### src/rtl/frame_receiver_pkg.sv
// Shared definitions for the frame receiver: FSM state type, default sync
// marker and the CRC-8 (poly 0xD5, MSB first) lookup table with its helpers.
package frame_receiver_pkg;

    typedef enum logic [1:0] {
        ST_IDLE    = 2'd0,
        ST_PAYLOAD = 2'd1,
        ST_CHECK   = 2'd2
    } state_t;

    localparam logic [7:0] SYNC_BYTE_DEFAULT = 8'hA5;
    localparam logic [7:0] CRC8_POLY         = 8'hD5;

    // One table entry: eight MSB-first polynomial division steps of idx.
    function automatic logic [7:0] crc8_table_entry(input logic [7:0] idx);
        logic [7:0] c;
        c = idx;
        for (int b = 0; b < 8; b++) begin
            c = c[7] ? ((c << 1) ^ CRC8_POLY) : (c << 1);
        end
        return c;
    endfunction

    function automatic logic [255:0][7:0] crc8_build_table();
        logic [255:0][7:0] t;
        for (int i = 0; i < 256; i++) begin
            t[i] = crc8_table_entry(8'(i));
        end
        return t;
    endfunction

    // 256-entry table, elaborated once as a constant.
    localparam logic [255:0][7:0] CRC8_TABLE = crc8_build_table();

    // Fold one byte into the running CRC.
    function automatic logic [7:0] crc8_step(input logic [7:0] crc, input logic [7:0] data);
        return CRC8_TABLE[crc ^ data];
    endfunction

    // CRC over a 32-bit word, MSB byte first; equivalent to four crc8_step calls.
    function automatic logic [7:0] crc8_word(input logic [31:0] word);
        logic [7:0] c;
        c = 8'h00;
        for (int k = 3; k >= 0; k--) begin
            c = crc8_step(c, word[k*8 +: 8]);
        end
        return c;
    endfunction

endpackage

### src/rtl/frame_receiver_if.sv
// Byte-stream input and frame-status output bundle of the frame receiver.
interface frame_receiver_if;
    logic [7:0]  byte_in;
    logic        byte_valid;
    logic [31:0] data_out;
    logic        data_valid;
    logic        crc_err;
    logic        frame_abort;
    logic        busy;

    // Byte source / status consumer side.
    modport master (
        output byte_in, byte_valid,
        input  data_out, data_valid, crc_err, frame_abort, busy
    );

    // Receiver side.
    modport slave (
        input  byte_in, byte_valid,
        output data_out, data_valid, crc_err, frame_abort, busy
    );
endinterface

### src/rtl/frame_receiver_lib.sv
// Library building blocks used by the frame receiver: a shift-in assembly
// register and a clearable up-counter.
module ShiftInRegister #(
    parameter int INWIDTH  = 8,
    parameter int OUTWIDTH = 32
) (
    input  logic                clk,
    input  logic                rst_n,
    input  logic                shift_en,
    input  logic [INWIDTH-1:0]  din,
    output logic [OUTWIDTH-1:0] dout
);
    logic [OUTWIDTH-1:0] shift_reg;

    // Shift new data in at the LSB end so the oldest input ends up at the MSBs.
    always_ff @(posedge clk or negedge rst_n) begin
        if (!rst_n) begin
            shift_reg <= '0;
        end else if (shift_en) begin
            shift_reg <= {shift_reg[OUTWIDTH-INWIDTH-1:0], din};
        end
    end

    assign dout = shift_reg;
endmodule

module Counter #(
    parameter int WIDTH = 8
) (
    input  logic             clk,
    input  logic             rst_n,
    input  logic             clr,
    input  logic             inc,
    output logic [WIDTH-1:0] count
);
    logic [WIDTH-1:0] count_reg;

    // Clear has priority over increment.
    always_ff @(posedge clk or negedge rst_n) begin
        if (!rst_n) begin
            count_reg <= '0;
        end else if (clr) begin
            count_reg <= '0;
        end else if (inc) begin
            count_reg <= count_reg + {{(WIDTH-1){1'b0}}, 1'b1};
        end
    end

    assign count = count_reg;
endmodule

### src/rtl/frame_receiver.sv
// Frame receiver: hunts for the sync byte, collects 4 payload bytes while
// running CRC-8, then checks the trailing CRC byte. Reports good frames,
// CRC errors and inter-byte timeouts as single-cycle pulses.
module frame_receiver
    import frame_receiver_pkg::*;
#(
    parameter logic [7:0] SYNC_BYTE = SYNC_BYTE_DEFAULT,
    parameter int         TIMEOUT   = 16
) (
    input  logic             clk,
    input  logic             rst_n,
    frame_receiver_if.slave  bus
);
    // Counter value at which one more idle cycle means the timeout is hit.
    localparam logic [7:0] TMO_LAST = 8'(TIMEOUT - 1);

    state_t      state_reg, state_next;
    logic [7:0]  crc_reg, crc_next;
    logic [1:0]  cnt_reg, cnt_next;
    logic [31:0] data_out_reg, data_out_next;
    logic        data_valid_reg, data_valid_next;
    logic        crc_err_reg, crc_err_next;
    logic        frame_abort_reg, frame_abort_next;

    logic        shift_en;
    logic        tmo_clr;
    logic        tmo_inc;
    logic [7:0]  tmo_count;
    logic [31:0] asm_data;
    logic        tmo_expire;

    ShiftInRegister #(.INWIDTH(8), .OUTWIDTH(32)) u_assembly (
        .clk      (clk),
        .rst_n    (rst_n),
        .shift_en (shift_en),
        .din      (bus.byte_in),
        .dout     (asm_data)
    );

    Counter #(.WIDTH(8)) u_timeout (
        .clk   (clk),
        .rst_n (rst_n),
        .clr   (tmo_clr),
        .inc   (tmo_inc),
        .count (tmo_count)
    );

    assign tmo_expire = (tmo_count == TMO_LAST);

    // State, CRC, byte count and registered status outputs.
    always_ff @(posedge clk or negedge rst_n) begin
        if (!rst_n) begin
            state_reg       <= ST_IDLE;
            crc_reg         <= 8'h00;
            cnt_reg         <= 2'd0;
            data_out_reg    <= 32'h0;
            data_valid_reg  <= 1'b0;
            crc_err_reg     <= 1'b0;
            frame_abort_reg <= 1'b0;
        end else begin
            state_reg       <= state_next;
            crc_reg         <= crc_next;
            cnt_reg         <= cnt_next;
            data_out_reg    <= data_out_next;
            data_valid_reg  <= data_valid_next;
            crc_err_reg     <= crc_err_next;
            frame_abort_reg <= frame_abort_next;
        end
    end

    // Next-state and datapath control; an accepted byte always beats a timeout.
    always_comb begin
        state_next       = state_reg;
        crc_next         = crc_reg;
        cnt_next         = cnt_reg;
        data_out_next    = data_out_reg;
        data_valid_next  = 1'b0;
        crc_err_next     = 1'b0;
        frame_abort_next = 1'b0;
        shift_en         = 1'b0;
        tmo_clr          = 1'b0;
        tmo_inc          = 1'b0;
        case (state_reg)
            ST_IDLE: begin
                tmo_clr = 1'b1;
                if (bus.byte_valid && (bus.byte_in == SYNC_BYTE)) begin
                    crc_next   = 8'h00;
                    cnt_next   = 2'd0;
                    state_next = ST_PAYLOAD;
                end
            end
            ST_PAYLOAD: begin
                if (bus.byte_valid) begin
                    tmo_clr  = 1'b1;
                    shift_en = 1'b1;
                    crc_next = crc8_step(crc_reg, bus.byte_in);
                    cnt_next = cnt_reg + 2'd1;
                    if (cnt_reg == 2'd3) begin
                        state_next = ST_CHECK;
                    end
                end else if (tmo_expire) begin
                    tmo_clr          = 1'b1;
                    frame_abort_next = 1'b1;
                    state_next       = ST_IDLE;
                end else begin
                    tmo_inc = 1'b1;
                end
            end
            ST_CHECK: begin
                if (bus.byte_valid) begin
                    tmo_clr    = 1'b1;
                    state_next = ST_IDLE;
                    if (bus.byte_in == crc_reg) begin
                        data_out_next   = asm_data;
                        data_valid_next = 1'b1;
                    end else begin
                        crc_err_next = 1'b1;
                    end
                end else if (tmo_expire) begin
                    tmo_clr          = 1'b1;
                    frame_abort_next = 1'b1;
                    state_next       = ST_IDLE;
                end else begin
                    tmo_inc = 1'b1;
                end
            end
            default: begin
                state_next = ST_IDLE;
            end
        endcase
    end

    assign bus.data_out    = data_out_reg;
    assign bus.data_valid  = data_valid_reg;
    assign bus.crc_err     = crc_err_reg;
    assign bus.frame_abort = frame_abort_reg;
    assign bus.busy        = (state_reg != ST_IDLE);

endmodule
### src/flat_wrapper.sv
// flat-port wrapper written by rule: the top's interface ports become plain ports
module frame_receiver_flat import frame_receiver_pkg::*;
#(
    parameter logic [7:0] SYNC_BYTE = SYNC_BYTE_DEFAULT,
    parameter int         TIMEOUT   = 16
)
  (clk, rst_n, bus_byte_in, bus_byte_valid, bus_data_out, bus_data_valid, bus_crc_err, bus_frame_abort, bus_busy);
  frame_receiver_if bus_i ();
  input  logic clk;
  input  logic rst_n;
  input wire logic [$bits(bus_i.byte_in)-1:0] bus_byte_in;
  input wire logic [$bits(bus_i.byte_valid)-1:0] bus_byte_valid;
  output wire logic [$bits(bus_i.data_out)-1:0] bus_data_out;
  output wire logic [$bits(bus_i.data_valid)-1:0] bus_data_valid;
  output wire logic [$bits(bus_i.crc_err)-1:0] bus_crc_err;
  output wire logic [$bits(bus_i.frame_abort)-1:0] bus_frame_abort;
  output wire logic [$bits(bus_i.busy)-1:0] bus_busy;
  assign bus_i.byte_in = bus_byte_in;
  assign bus_i.byte_valid = bus_byte_valid;
  assign bus_data_out = bus_i.data_out;
  assign bus_data_valid = bus_i.data_valid;
  assign bus_crc_err = bus_i.crc_err;
  assign bus_frame_abort = bus_i.frame_abort;
  assign bus_busy = bus_i.busy;
  frame_receiver #(.SYNC_BYTE(SYNC_BYTE), .TIMEOUT(TIMEOUT)) u_core (.clk(clk), .rst_n(rst_n), .bus(bus_i));
endmodule
### config.mk
export PLATFORM = ihp-sg13g2
export DESIGN_NAME = frame_receiver_flat
export DESIGN_NICKNAME = d
export VERILOG_FILES = /design/src/rtl/frame_receiver_pkg.sv /design/src/rtl/frame_receiver_if.sv /design/src/rtl/frame_receiver_lib.sv /design/src/rtl/frame_receiver.sv /design/src/flat_wrapper.sv
export SDC_FILE = /design/constraint.sdc
export NUM_CORES = 1
export LEC_CHECK = 0
export BUFFER_PORTS_ARGS = -buffer_cell sg13g2_buf_2
export CORE_MARGIN = 20
export CORE_UTILIZATION = 53
export DETAILED_ROUTE_END_ITERATION = 12
export MAX_ROUTING_LAYER = Metal4
export PLACE_DENSITY = 0.79
export SETUP_SLACK_MARGIN = 0.05
export SYNTH_ARGS = -nofsm -noshare
export SYNTH_HDL_FRONTEND = slang
export SYNTH_HIERARCHICAL = 1
export SYNTH_SLANG_ARGS = --single-unit
### constraint.sdc
create_clock -name clk -period 1.55 [get_ports clk]
set_clock_uncertainty 0.15 [all_clocks]
set_input_delay 0.0775 -clock clk [delete_from_list [all_inputs] [get_ports clk]]
set_output_delay 0.0775 -clock clk [all_outputs]
set_load 0.05 [all_outputs]
==> results of run 1 <==
-- per-layer routing --
layer | up-vias | GRT usage | wire, um
Metal1 | 1294 | - | -
Metal2 | 1051 | 0.1547 | 5598
Metal3 | 19 | 0.09562 | 4657
Metal4 | 0 | 0 | 114
Metal5 | - | - | 0
-- area by class of cell --
cell class                 instances  area, um^2  share of cell area
sequential                        87        4264              0.5205
multi-input combinational        184        2488              0.3037
timing repair buffer              98       972.5              0.1187
clock buffer                      17       391.9             0.04784
clock inverter                     9       48.99            0.005980
inverter                           5       27.22            0.003322
-- power groups by stage --
stage                     sequential (mW)  clock (mW)  combinational, mW
after floorplan                      3.20           0              0.311
after global placement               3.20           0              0.415
after detailed placement             3.21           0              0.422
after CTS                            3.17        1.38              0.441
after global routing                 3.18        1.45              0.491
final                                3.17        1.35              0.456
-- layout by cell type, fill, tap and decap left out, types with 3 or more instances in the layout --
master and n:
dfrbpq_1 86, xor2_1 6, nand3b_1 5, nand3_1 4, nand2b_1 4, or2_1 3
mux2_1 63, mux2_2 5, buf_1 27, inv_1 14, dlygate4sd3_1 10, nor3_1 3
xnor2_1 22, a21o_1 4, buf_8 19, or3_1 4, nand2_1 15, nand4_1 5
buf_2 55, o21ai_1 13, buf_4 4, nor2_1 10, a21oi_1 6, nor2b_2 3
-- synthesized netlist by cell type, drive strengths merged (3+ instances only) --
cell type	count	share of area
or3	4	0.0072
mux2	68	0.18
xnor2	22	0.045
or2	3	0.0039
nor2b	4	0.0051
xor2	6	0.012
buf	10	0.040
a21o	4	0.0072
nand2	15	0.015
nand4	5	0.0077
nor3	4	0.0062
o21ai	13	0.017
nor2	10	0.010
a21oi	6	0.0077
nand3b	5	0.0090
dfrbpq	87	0.60
nand3	4	0.0051
nand2b	4	0.0051
inv	5	0.0039
-- how the worst max path moves through the flow --
| stage | endpoint | slack, ps | start |
|---|---|---|---|
| final | u_core/bus.data_out[17] | 120 | u_core/crc_reg[0] |
| after global routing | u_core/u_timeout/count[6] | 10 | u_core/u_timeout/count[5] |
| after CTS | u_core/u_timeout/count[5] | 50 | u_core/u_timeout/count[4] |
| after detailed placement | u_core/u_timeout/count[6] | 3 | u_core/state_reg[0] |
| after global placement | u_core/bus.data_out[22] | 140 | u_core/crc_reg[0] |
| after floorplan | u_core/bus.data_out[10] | 140 | u_core/crc_reg[7] |
-- stage by stage --
| stage | hold slack (ps) | util |
|---|---|---|
| floorplan | -13.78 | - |
| global placement | 117.8 | 0.6003 |
| detailed placement | 121.3 | 0.6003 |
| CTS | 127.7 | 0.6488 |
| global route | 133.9 | 0.6514 |
| finish | 146.3 | 0.6514 |
-- critical path: stages, from the launching register on --
cell and delay, ps:
dfrbpq_1 230, xnor2_1 140, nand4_1 190, nor3_2 150
buf_8 120, buf_2 140, mux2_1 180
-- timing repair --
action	CTS	global route
pin swaps	1	2
endpoints found under the setup margin	4	20
cloned	0	0
hold buffers	10	0
setup buffers	0	3
hold endpoints to repair	17	0
resized for setup	2	3
-- cells by family (layout without fill, tap and decap cells) --
family | count (synthesis) | after routing | share of synthesized area
simple gates | 63 | 63 | 0.08265
flops | 87 | 87 | 0.6048
mux | 68 | 68 | 0.1764
buf+inv | 15 | 129 | 0.04377
xor+xnor | 28 | 28 | 0.05767
compound gates | 25 | 25 | 0.03475
==> out/qor.txt, run 1 <==
tap cells -> 0
violated checks -> fanout limit
Sequential Power Share -> 0.637
hold_sp -> u_core/crc_reg[3]
Clock Sinks -> 87
Mapped Nets -> 297
Slew @ Worst Pin -> 267.9 ps
Comb power frac -> 0.091
dpl cell area -> 7550 um^2
capture point of the worst reg-to-reg path -> u_core/bus.data_out[17]
post-route ant nets -> 0
number of global-route vias before repair -> 2564
Fillers -> 601
Slew Viols, Final -> 0
HPWL Detailed -> 7846 um
P_leak -> 326.2 nW
nets -> 404
fin cells -> 400
total power -> 4.980 mW
Worst setup SP type -> register
initial antenna violation count -> 0
crit path capture type -> register
Setup Slack @ Placement -> 3.223 ps
Max Clock Freq -> 699.3 MHz
Netlist Area Pre-Place -> 7047 um^2
Ys Warns -> 6
cell-internal power -> 4.161 mW
top_reg_cell synth -> dfrbpq_1
First-pass DRT Iterations -> 4
Mapped Avg Cell Area -> 24.64 um^2
Distinct cells, synth -> 28
final setup violation count -> 0
Worst-Skew Late Latency -> 330 ps
Die Span Y -> 155.3 um
final critical-path required period -> 1430 ps
row count -> 29
Post-route DRC -> 0
core area -> 12580 um^2
Worst R2R Path Depth -> 6
H-tree levels -> 4
max-fanout violation count -> 1
post-route setup TNS -> 0 ps
DRT iter0 DRCs -> 138
register area share after synthesis -> 0.6048
Reg clk slew, reported paths -> 40 ps
vias per cell -> 5.910
Cells after DPL -> 361
switching pwr -> 0.8189 mW
FF-to-FF setup slack -> 120 ps
Hold Crit Class -> register to register
starting density of the core -> 0.5604
first-pass GRT wire length -> 16500 um
clk root buf -> buf_4
share of layout cells above drive strength 1 -> 0.2200
Worst IR Drop VDD -> 0.007203 V
Post-Syn Instances -> 286
Die W -> 155.3 um
Crit Path Max Fanout -> 8
final worst slack -> 120.0 ps
Critical R2R Launch -> u_core/crc_reg[0]
synthesized flop and latch total -> 87
IO Port Bufs -> 46
switch share -> 0.1644
CTS Buffer Depth -> 2
routability cong. -> 0.5992
pin count of the biggest net entering global routing -> 17
max_cap viols -> 0
Rel. slew slack -> 0.8932
crit share post-route -> 0.9226
CTS buffer count -> 17
CTS tree -> done
Inserted Diodes -> 0
final instance area -> 8192 um^2
IO Pins -> 47
via count -> 2364
status -> finished with violations
pwr dens -> 607.9 nW/um^2
total grt overflow -> 0
unrepaired setup endpoints after global routing -> true
Clk network pwr share -> 0.271
GRT Util Overall -> 0.08460
Hold Crit Depth -> 2
P&R area growth vs syn -> 16.25%
arrival time at the worst endpoint -> 1490 ps
Final Hold Fails -> 0
Die Area -> 24120 um^2
Setup CP Type -> register to register
Hold Path End -> u_core/crc_reg[3]
WL per Instance -> 25.93 um
WP data required -> 1610 ps
Routed WL -> 10370 um
Power figures use the tool's default switching activity.
==> run 2, diff against run 1 <==
--- a/config.mk
+++ b/config.mk
@@ -7,10 +7,9 @@
 export LEC_CHECK = 0
 export BUFFER_PORTS_ARGS = -buffer_cell sg13g2_buf_2
 export CORE_MARGIN = 20
-export CORE_UTILIZATION = 53
+export CORE_UTILIZATION = 48
 export DETAILED_ROUTE_END_ITERATION = 12
-export MAX_ROUTING_LAYER = Metal4
-export PLACE_DENSITY = 0.79
+export PLACE_DENSITY = 0.73
 export SETUP_SLACK_MARGIN = 0.05
 export SYNTH_ARGS = -nofsm -noshare
 export SYNTH_HDL_FRONTEND = slang
==> run 2 against run 1 <==
  * Fmax is 0.12% lower
  * Setup slack lost 1.7 ps
  * Utilization shrank 7.4 points
  * Non-clock buffer count increased by 2
  * Cell count increased by 0.50%
  * Largest power group unchanged
  * The flow still finishes with violations (fanout limit)
  * Critical path depth grew 2
  * Hold slack got worse by 17 ps
  * Sequential cell count did not move
  * Total power rose by 0.30%
  * Clock-buffer cell count stayed put
  * Routed wire length up 0.86%
  * Clock power hardly changed
==> out/qor.txt, run 2 (synthesis results as in run 1) <==
status -> finished with violations
final worst slack -> 118.3 ps (-1.722 ps)
post-route ant nets -> 0 (unchanged)
Die W -> 161.2 um (+3.8%)
crit share post-route -> 0.9237 (+0.001111)
CTS tree -> done
pin count of the biggest net entering global routing -> 17 (unchanged)
WL per Instance -> 26.02 um (+0.36%)
Metal3 wire len -> 4958 um (+6.5%)
GRT Util Overall -> 0.05610 (-0.02850)
vias per cell -> 5.891 (-0.33%)
Rel. slew slack -> 0.9016 (+0.008470)
Reg clk slew, reported paths -> 30 ps (about the same)
IO Pins -> 47 (unchanged)
core area -> 14170 um^2 (+13%)
final setup violation count -> 0 (unchanged)
number of global-route vias before repair -> 2594 (+1.2%)
routability cong. -> 0.4967 (-17%)
arrival time at the worst endpoint -> 1490 ps (about the same)
P&R area growth vs syn -> 16.22% (about the same)
fin cells -> 402 (+0.50%)
post-route setup TNS -> 0 ps (unchanged)
Max Clock Freq -> 698.5 MHz (-0.12%)
total grt overflow -> 0 (unchanged)
HPWL Detailed -> 7828 um (-0.23%)
WP data required -> 1610 ps (about the same)
CTS Buffer Depth -> 2 (unchanged)
Multi-input gate area -> 2488 um^2 (unchanged)
Clock Sinks -> 87 (unchanged)
Storage cell area -> 4264 um^2 (unchanged)
violated checks -> fanout limit
Routed WL -> 10460 um (+0.86%)
First-pass DRT Iterations -> 4 (unchanged)
first-pass GRT wire length -> 16580 um (+0.52%)
max_cap viols -> 0 (unchanged)
Hold Crit Class -> input port to register
clk root buf -> buf_4
CTS buffer count -> 17 (unchanged)
WL Metal2 -> 5457 um (-2.5%)
starting density of the core -> 0.4972 (-0.06320)
nets -> 406 (+0.50%)
via count -> 2368 (+0.17%)
Inserted Diodes -> 0 (unchanged)
Core Util, Final -> 0.5778 (-0.07359)
P_leak -> 428.7 nW (+31%)
Worst-Skew Late Latency -> 330 ps (about the same)
max-fanout violation count -> 1 (unchanged)
row count -> 31 (+6.9%)
Die Area -> 25970 um^2 (+7.7%)
Worst IR Drop VDD -> 0.007414 V (+2.9%)
Post-route DRC -> 0 (unchanged)
Setup Slack @ Placement -> 40.48 ps (+37.26 ps)
commonest cells after routing, fill and taps aside -> dfrbpq_1, mux2_1, buf_2
crit path capture type -> register
Setup CP Type -> input port to register
Die Span Y -> 161.2 um (+3.8%)
DRT iter0 DRCs -> 140 (+1.4%)
H-tree levels -> 4 (unchanged)
final critical-path required period -> 1432 ps (+1.722 ps)
Cells after DPL -> 360 (-0.28%)
most common cell after layout, fill and taps aside -> dfrbpq_1
pwr dens -> 609.8 nW/um^2 (+0.32%)
total power -> 4.995 mW (+0.30%)
tap cells -> 0 (unchanged)
Worst setup SP type -> input port
initial antenna violation count -> 0 (unchanged)
unrepaired setup endpoints after global routing -> true
Slew @ Worst Pin -> 246.7 ps (-21.24 ps)
Final Hold Fails -> 0 (unchanged)
IO Port Bufs -> 46 (unchanged)
share of layout cells above drive strength 1 -> 0.2189 (-0.001095)
Metal4 wire length -> 43 um (-62%)
Fillers -> 711 (+18%)
Crit Path Max Fanout -> 8 (unchanged)
Slew Viols, Final -> 0 (unchanged)
[run 2: changes by cell type in the layout (fill, tap and decap cells not counted)]
| cell | previous run | this run |
|---|---|---|
| buf_2 | 55 | 58 |
| buf_4 | 4 | 1 |
| buf_1 | 27 | 29 |
[run 2: metrics by stage]
stage | hold slack (ps) | cell area, um^2
floorplan | -13.78 | 7047
global placement | 104.6 | 7523
detailed placement | 107.1 | 7523
CTS | 115.4 | 8130
global route | 100.8 | 8190
finish | 128.9 | 8190
[run 2: what timing repair did]
| item | in CTS | in global routing |
|---|---|---|
| setup buffers | 0 | 6 |
| endpoints found under the setup margin | 3 | 51 |
| gates resized for setup | 1 | 5 |
| pin swaps | 0 | 7 |
| hold buffers | 10 | 0 |
| endpoints found under the hold margin | 25 | 0 |
[run 2: where the power goes]
group          switching [mW]  internal, mW
logic                   0.228         0.237
registers              0.0399          3.14
clock network           0.559         0.795
[run 2: final cells by class]
| type | count | share of cell area |
|---|---|---|
| Clock inverter | 9 | 0.005981 |
| Inverter | 5 | 0.003323 |
| Sequential cell | 87 | 0.5206 |
| Clock buffer | 17 | 0.04785 |
| Multi-Input combinational cell | 184 | 0.3037 |
| Timing Repair Buffer | 100 | 0.1185 |
[run 2: worst max-delay path: stages]
cell,delay [ps]
dlygate4sd3_1,360
buf_2,100
xnor2_1,180
nand4_1,200
nor3_2,120
buf_8,120
buf_2,130
mux2_2,200
[run 2: per-layer routing]
metal / share of wire / GRT usage
Metal3: 0.47 / 0.09686
Metal5: 0 / 0
Metal2: 0.52 / 0.1313
Metal4: 0.0041 / 0
[run 2: path summary, 6_finish.rpt]
path / from / endpoint / slack (ps) / cells after the start
max: bus_byte_in[6] / u_core/bus.data_out[2] / 120 / 8
min in group asynchronous: rst_n / u_core/u_assembly/dout[2] / 200 / 2
min reg2reg: u_core/crc_reg[6] / u_core/crc_reg[6] / 140 / 2
min: bus_byte_valid / u_core/bus.frame_abort / 130 / 3
max reg2reg: u_core/crc_reg[0] / u_core/bus.data_out[2] / 120 / 6
max in group asynchronous: rst_n / u_core/bus.data_out[11] / 520 / 4
==> run 3, diff against run 2 <==
--- a/config.mk
+++ b/config.mk
@@ -5,7 +5,7 @@
 export SDC_FILE = /design/constraint.sdc
 export NUM_CORES = 1
 export LEC_CHECK = 0
-export BUFFER_PORTS_ARGS = -buffer_cell sg13g2_buf_2
+export BUFFER_PORTS_ARGS = -buffer_cell sg13g2_buf_1
 export CORE_MARGIN = 20
 export CORE_UTILIZATION = 48
 export DETAILED_ROUTE_END_ITERATION = 12
@@ -13,5 +13,4 @@
 export SETUP_SLACK_MARGIN = 0.05
 export SYNTH_ARGS = -nofsm -noshare
 export SYNTH_HDL_FRONTEND = slang
-export SYNTH_HIERARCHICAL = 1
 export SYNTH_SLANG_ARGS = --single-unit
==> run 3 against run 2 <==
  * The run still ends with fanout limit unresolved
  * First-iteration DRC count shrank 39%
  * Synthesized cell count shrank 1.0%
  * Sequential power grew 16%
  * Non-clock buffer count decreased by 3
  * Clock-buffer cell count is the same
  * Synthesized area decreased by 2.8%
  * Fmax decreased by 3.3%
==> out/qor.txt, run 3 <==
status -> finished with violations
violated checks -> fanout limit
IO Pins -> 47 (unchanged)
main area contributors after synthesis -> dfrbpq_1, mux2_1, xnor2_1
post-route setup TNS -> 0 ps (unchanged)
Sequential Power Share -> 0.611 (-0.025)
switching pwr -> 1.182 mW (+43%)
Post-Syn Instances -> 283 (-1.0%)
IO Port Bufs -> 46 (unchanged)
Slew @ Worst Pin -> 240.3 ps (-6.320 ps)
P&R area growth vs syn -> 16.92%
commonest cells after routing, fill and taps aside -> dfrbpq_1, buf_1, mux2_1
CTS buffer count -> 17 (unchanged)
synthesized flop and latch total -> 87 (unchanged)
Inserted Diodes -> 0 (unchanged)
fin cells -> 396 (-1.5%)
initial antenna violation count -> 0 (unchanged)
register area share after synthesis -> 0.6219 (+0.01714)
Mapped Nets -> 294 (-1.0%)
Hold WS -> 146.6 ps (+17.75 ps)
Post-route DRC -> 0 (unchanged)
crit share post-route -> 0.9551 (+0.03143)
H-tree levels -> 4 (unchanged)
WL per Instance -> 25.33 um (-2.6%)
dpl cell area -> 7377 um^2 (-1.9%)
Max Clock Freq -> 675.5 MHz (-3.3%)
Setup CP Type -> input port to register
row count -> 30 (-3.2%)
Slew Viols, Final -> 0 (unchanged)
number of global-route vias before repair -> 2551 (-1.7%)
CTS tree -> done
most repeated cell in the gate-level netlist after synthesis -> dfrbpq_1
crit path capture type -> register
routability cong. -> 0.5205 (+4.8%)
max-fanout violation count -> 1 (unchanged)
Comb power frac -> 0.166 (+0.073)
Die Area -> 25440 um^2 (-2.1%)
vias per cell -> 5.891 (about the same)
Reg clk slew, reported paths -> 30 ps (about the same)
share of layout cells above drive strength 1 -> 0.08333 (-0.1356)
Routed WL -> 10030 um (-4.1%)
switch share -> 0.1961 (+0.03055)
Yosys top cell by area -> dfrbpq_1
core area -> 13500 um^2 (-4.8%)
Rel. slew slack -> 0.9041 (+0.002521)
WP data required -> 1610 ps (about the same)
final setup violation count -> 0 (unchanged)
Worst IR Drop VDD -> 0.005273 V (-29%)
top_reg_cell synth -> dfrbpq_1
Mapped Avg Cell Area -> 24.22 um^2 (-1.7%)
Clock Sinks -> 87 (unchanged)
Crit Path Max Fanout -> 8 (unchanged)
Worst-Skew Late Latency -> 330 ps (about the same)
post-route ant nets -> 0 (unchanged)
total grt overflow -> 0 (unchanged)
Die W -> 159.5 um (-1.0%)
DRT iter0 DRCs -> 86 (-39%)
arrival time at the worst endpoint -> 1540 ps (+50 ps)
Clk network pwr share -> 0.223 (-0.048)
final instance area -> 8012 um^2 (-2.2%)
max_cap viols -> 0 (unchanged)
first-pass GRT wire length -> 16030 um (-3.3%)
most common cell after layout, fill and taps aside -> dfrbpq_1
final critical-path required period -> 1480 ps (+48.71 ps)
via count -> 2333 (-1.5%)
P_leak -> 389.5 nW (-9.2%)
Ys Warns -> 1 (-5)
Worst setup SP type -> input port
First-pass DRT Iterations -> 4 (unchanged)
Core Util, Final -> 0.5935 (+0.01572)
Final Hold Fails -> 0 (unchanged)
Netlist Area Pre-Place -> 6853 um^2 (-2.8%)
commonest cells in the netlist -> dfrbpq_1, mux2_1, xnor2_1, nand2_1, nor2_1
Cells after DPL -> 356 (-1.1%)
clk root buf -> buf_4
Die Span Y -> 159.5 um (-1.0%)
pwr dens -> 752.4 nW/um^2 (+23%)
Setup Slack @ Placement -> 76.85 ps (+36.37 ps)
cell-internal power -> 4.846 mW (+16%)
GRT Util Overall -> 0.05531 (-0.0007927)
post-CTS sizing -> 0 (-1)
starting density of the core -> 0.5077 (+0.01048)
nets -> 400 (-1.5%)
Hold Crit Class -> register to register
tap cells -> 0 (unchanged)
CTS Buffer Depth -> 2 (unchanged)
Distinct cells, synth -> 26 (-7.1%)
share of the synthesized area in the top cell type -> 0.6219 (+0.01714)
final worst slack -> 69.58 ps (-48.71 ps)
HPWL Detailed -> 7801 um (-0.34%)
pin count of the biggest net entering global routing -> 17 (unchanged)
unrepaired setup endpoints after global routing -> false
total power -> 6.029 mW (+21%)
[run 3: critical path, stage by stage]
cell	delay (ps)
dlygate4sd3_1	350
buf_1	110
xnor2_1	180
nand4_1	220
nor3_2	150
buf_8	110
buf_1	140
mux2_2	200
[run 3: repair_timing]
action                                  in CTS  in global routing
hold buffers                                10                  0
setup buffers                                0                  4
endpoints found under the hold margin       14                  0
endpoints found under the setup margin       0                 29
[run 3: kinds of logic (layout without fill, tap and decap cells)]
| logic type | Yosys count | in the layout | share of synthesized area |
|---|---|---|---|
| compound gates | 17 | 17 | 0.02460 |
| xor+xnor | 31 | 31 | 0.06566 |
| buf+inv | 16 | 129 | 0.02251 |
| flops | 87 | 87 | 0.6219 |
| mux | 70 | 70 | 0.1864 |
| simple gates | 62 | 62 | 0.07890 |
[run 3: final timing paths]
| path | start | endpoint | slack, ps | cells past startpoint |
|---|---|---|---|---|
| worst min-delay path | u_core.crc_reg[7] | u_core.crc_reg[7] | 150 | 2 |
| min in group asynchronous | rst_n | u_core.u_assembly.dout[5] | 230 | 2 |
| worst max-delay path | bus_byte_in[2] | u_core.bus.data_out[19] | 70 | 8 |
| max in group asynchronous | rst_n | u_core.bus.data_out[8] | 590 | 4 |
| worst max register to register | u_core.crc_reg[2] | u_core.bus.data_out[19] | 100 | 6 |
| worst min register to register | u_core.crc_reg[7] | u_core.crc_reg[7] | 150 | 2 |
[run 3: cell type report]
class	count	area (um^2)
clock inverters	9	48.99
flip-flops and latches	87	4262
multi-input cells	180	2437
inverters	6	32.66
repair buffers	97	840.1
fillers	693	5487
clock buffers	17	391.9
[run 3: power groups by stage]
stage	registers, mW	clock network [mW]	logic (mW)
3_3_place_gp	3.70	0	0.940
4_1_cts	3.69	1.37	0.975
3_5_place_dp	3.72	0	0.955
2_1_floorplan	3.65	0	0.765
5_1_grt	3.71	1.45	1.09
6_report	3.68	1.35	1.00
[run 3: metal layers]
layer   global-route usage  vias to the layer above  wire (um)
Metal1                   -                     1278          -
Metal2              0.1356                     1034       5433
Metal3             0.09055                       21       4453
Metal4                   0                        0        142
Metal5                   0                        -          0
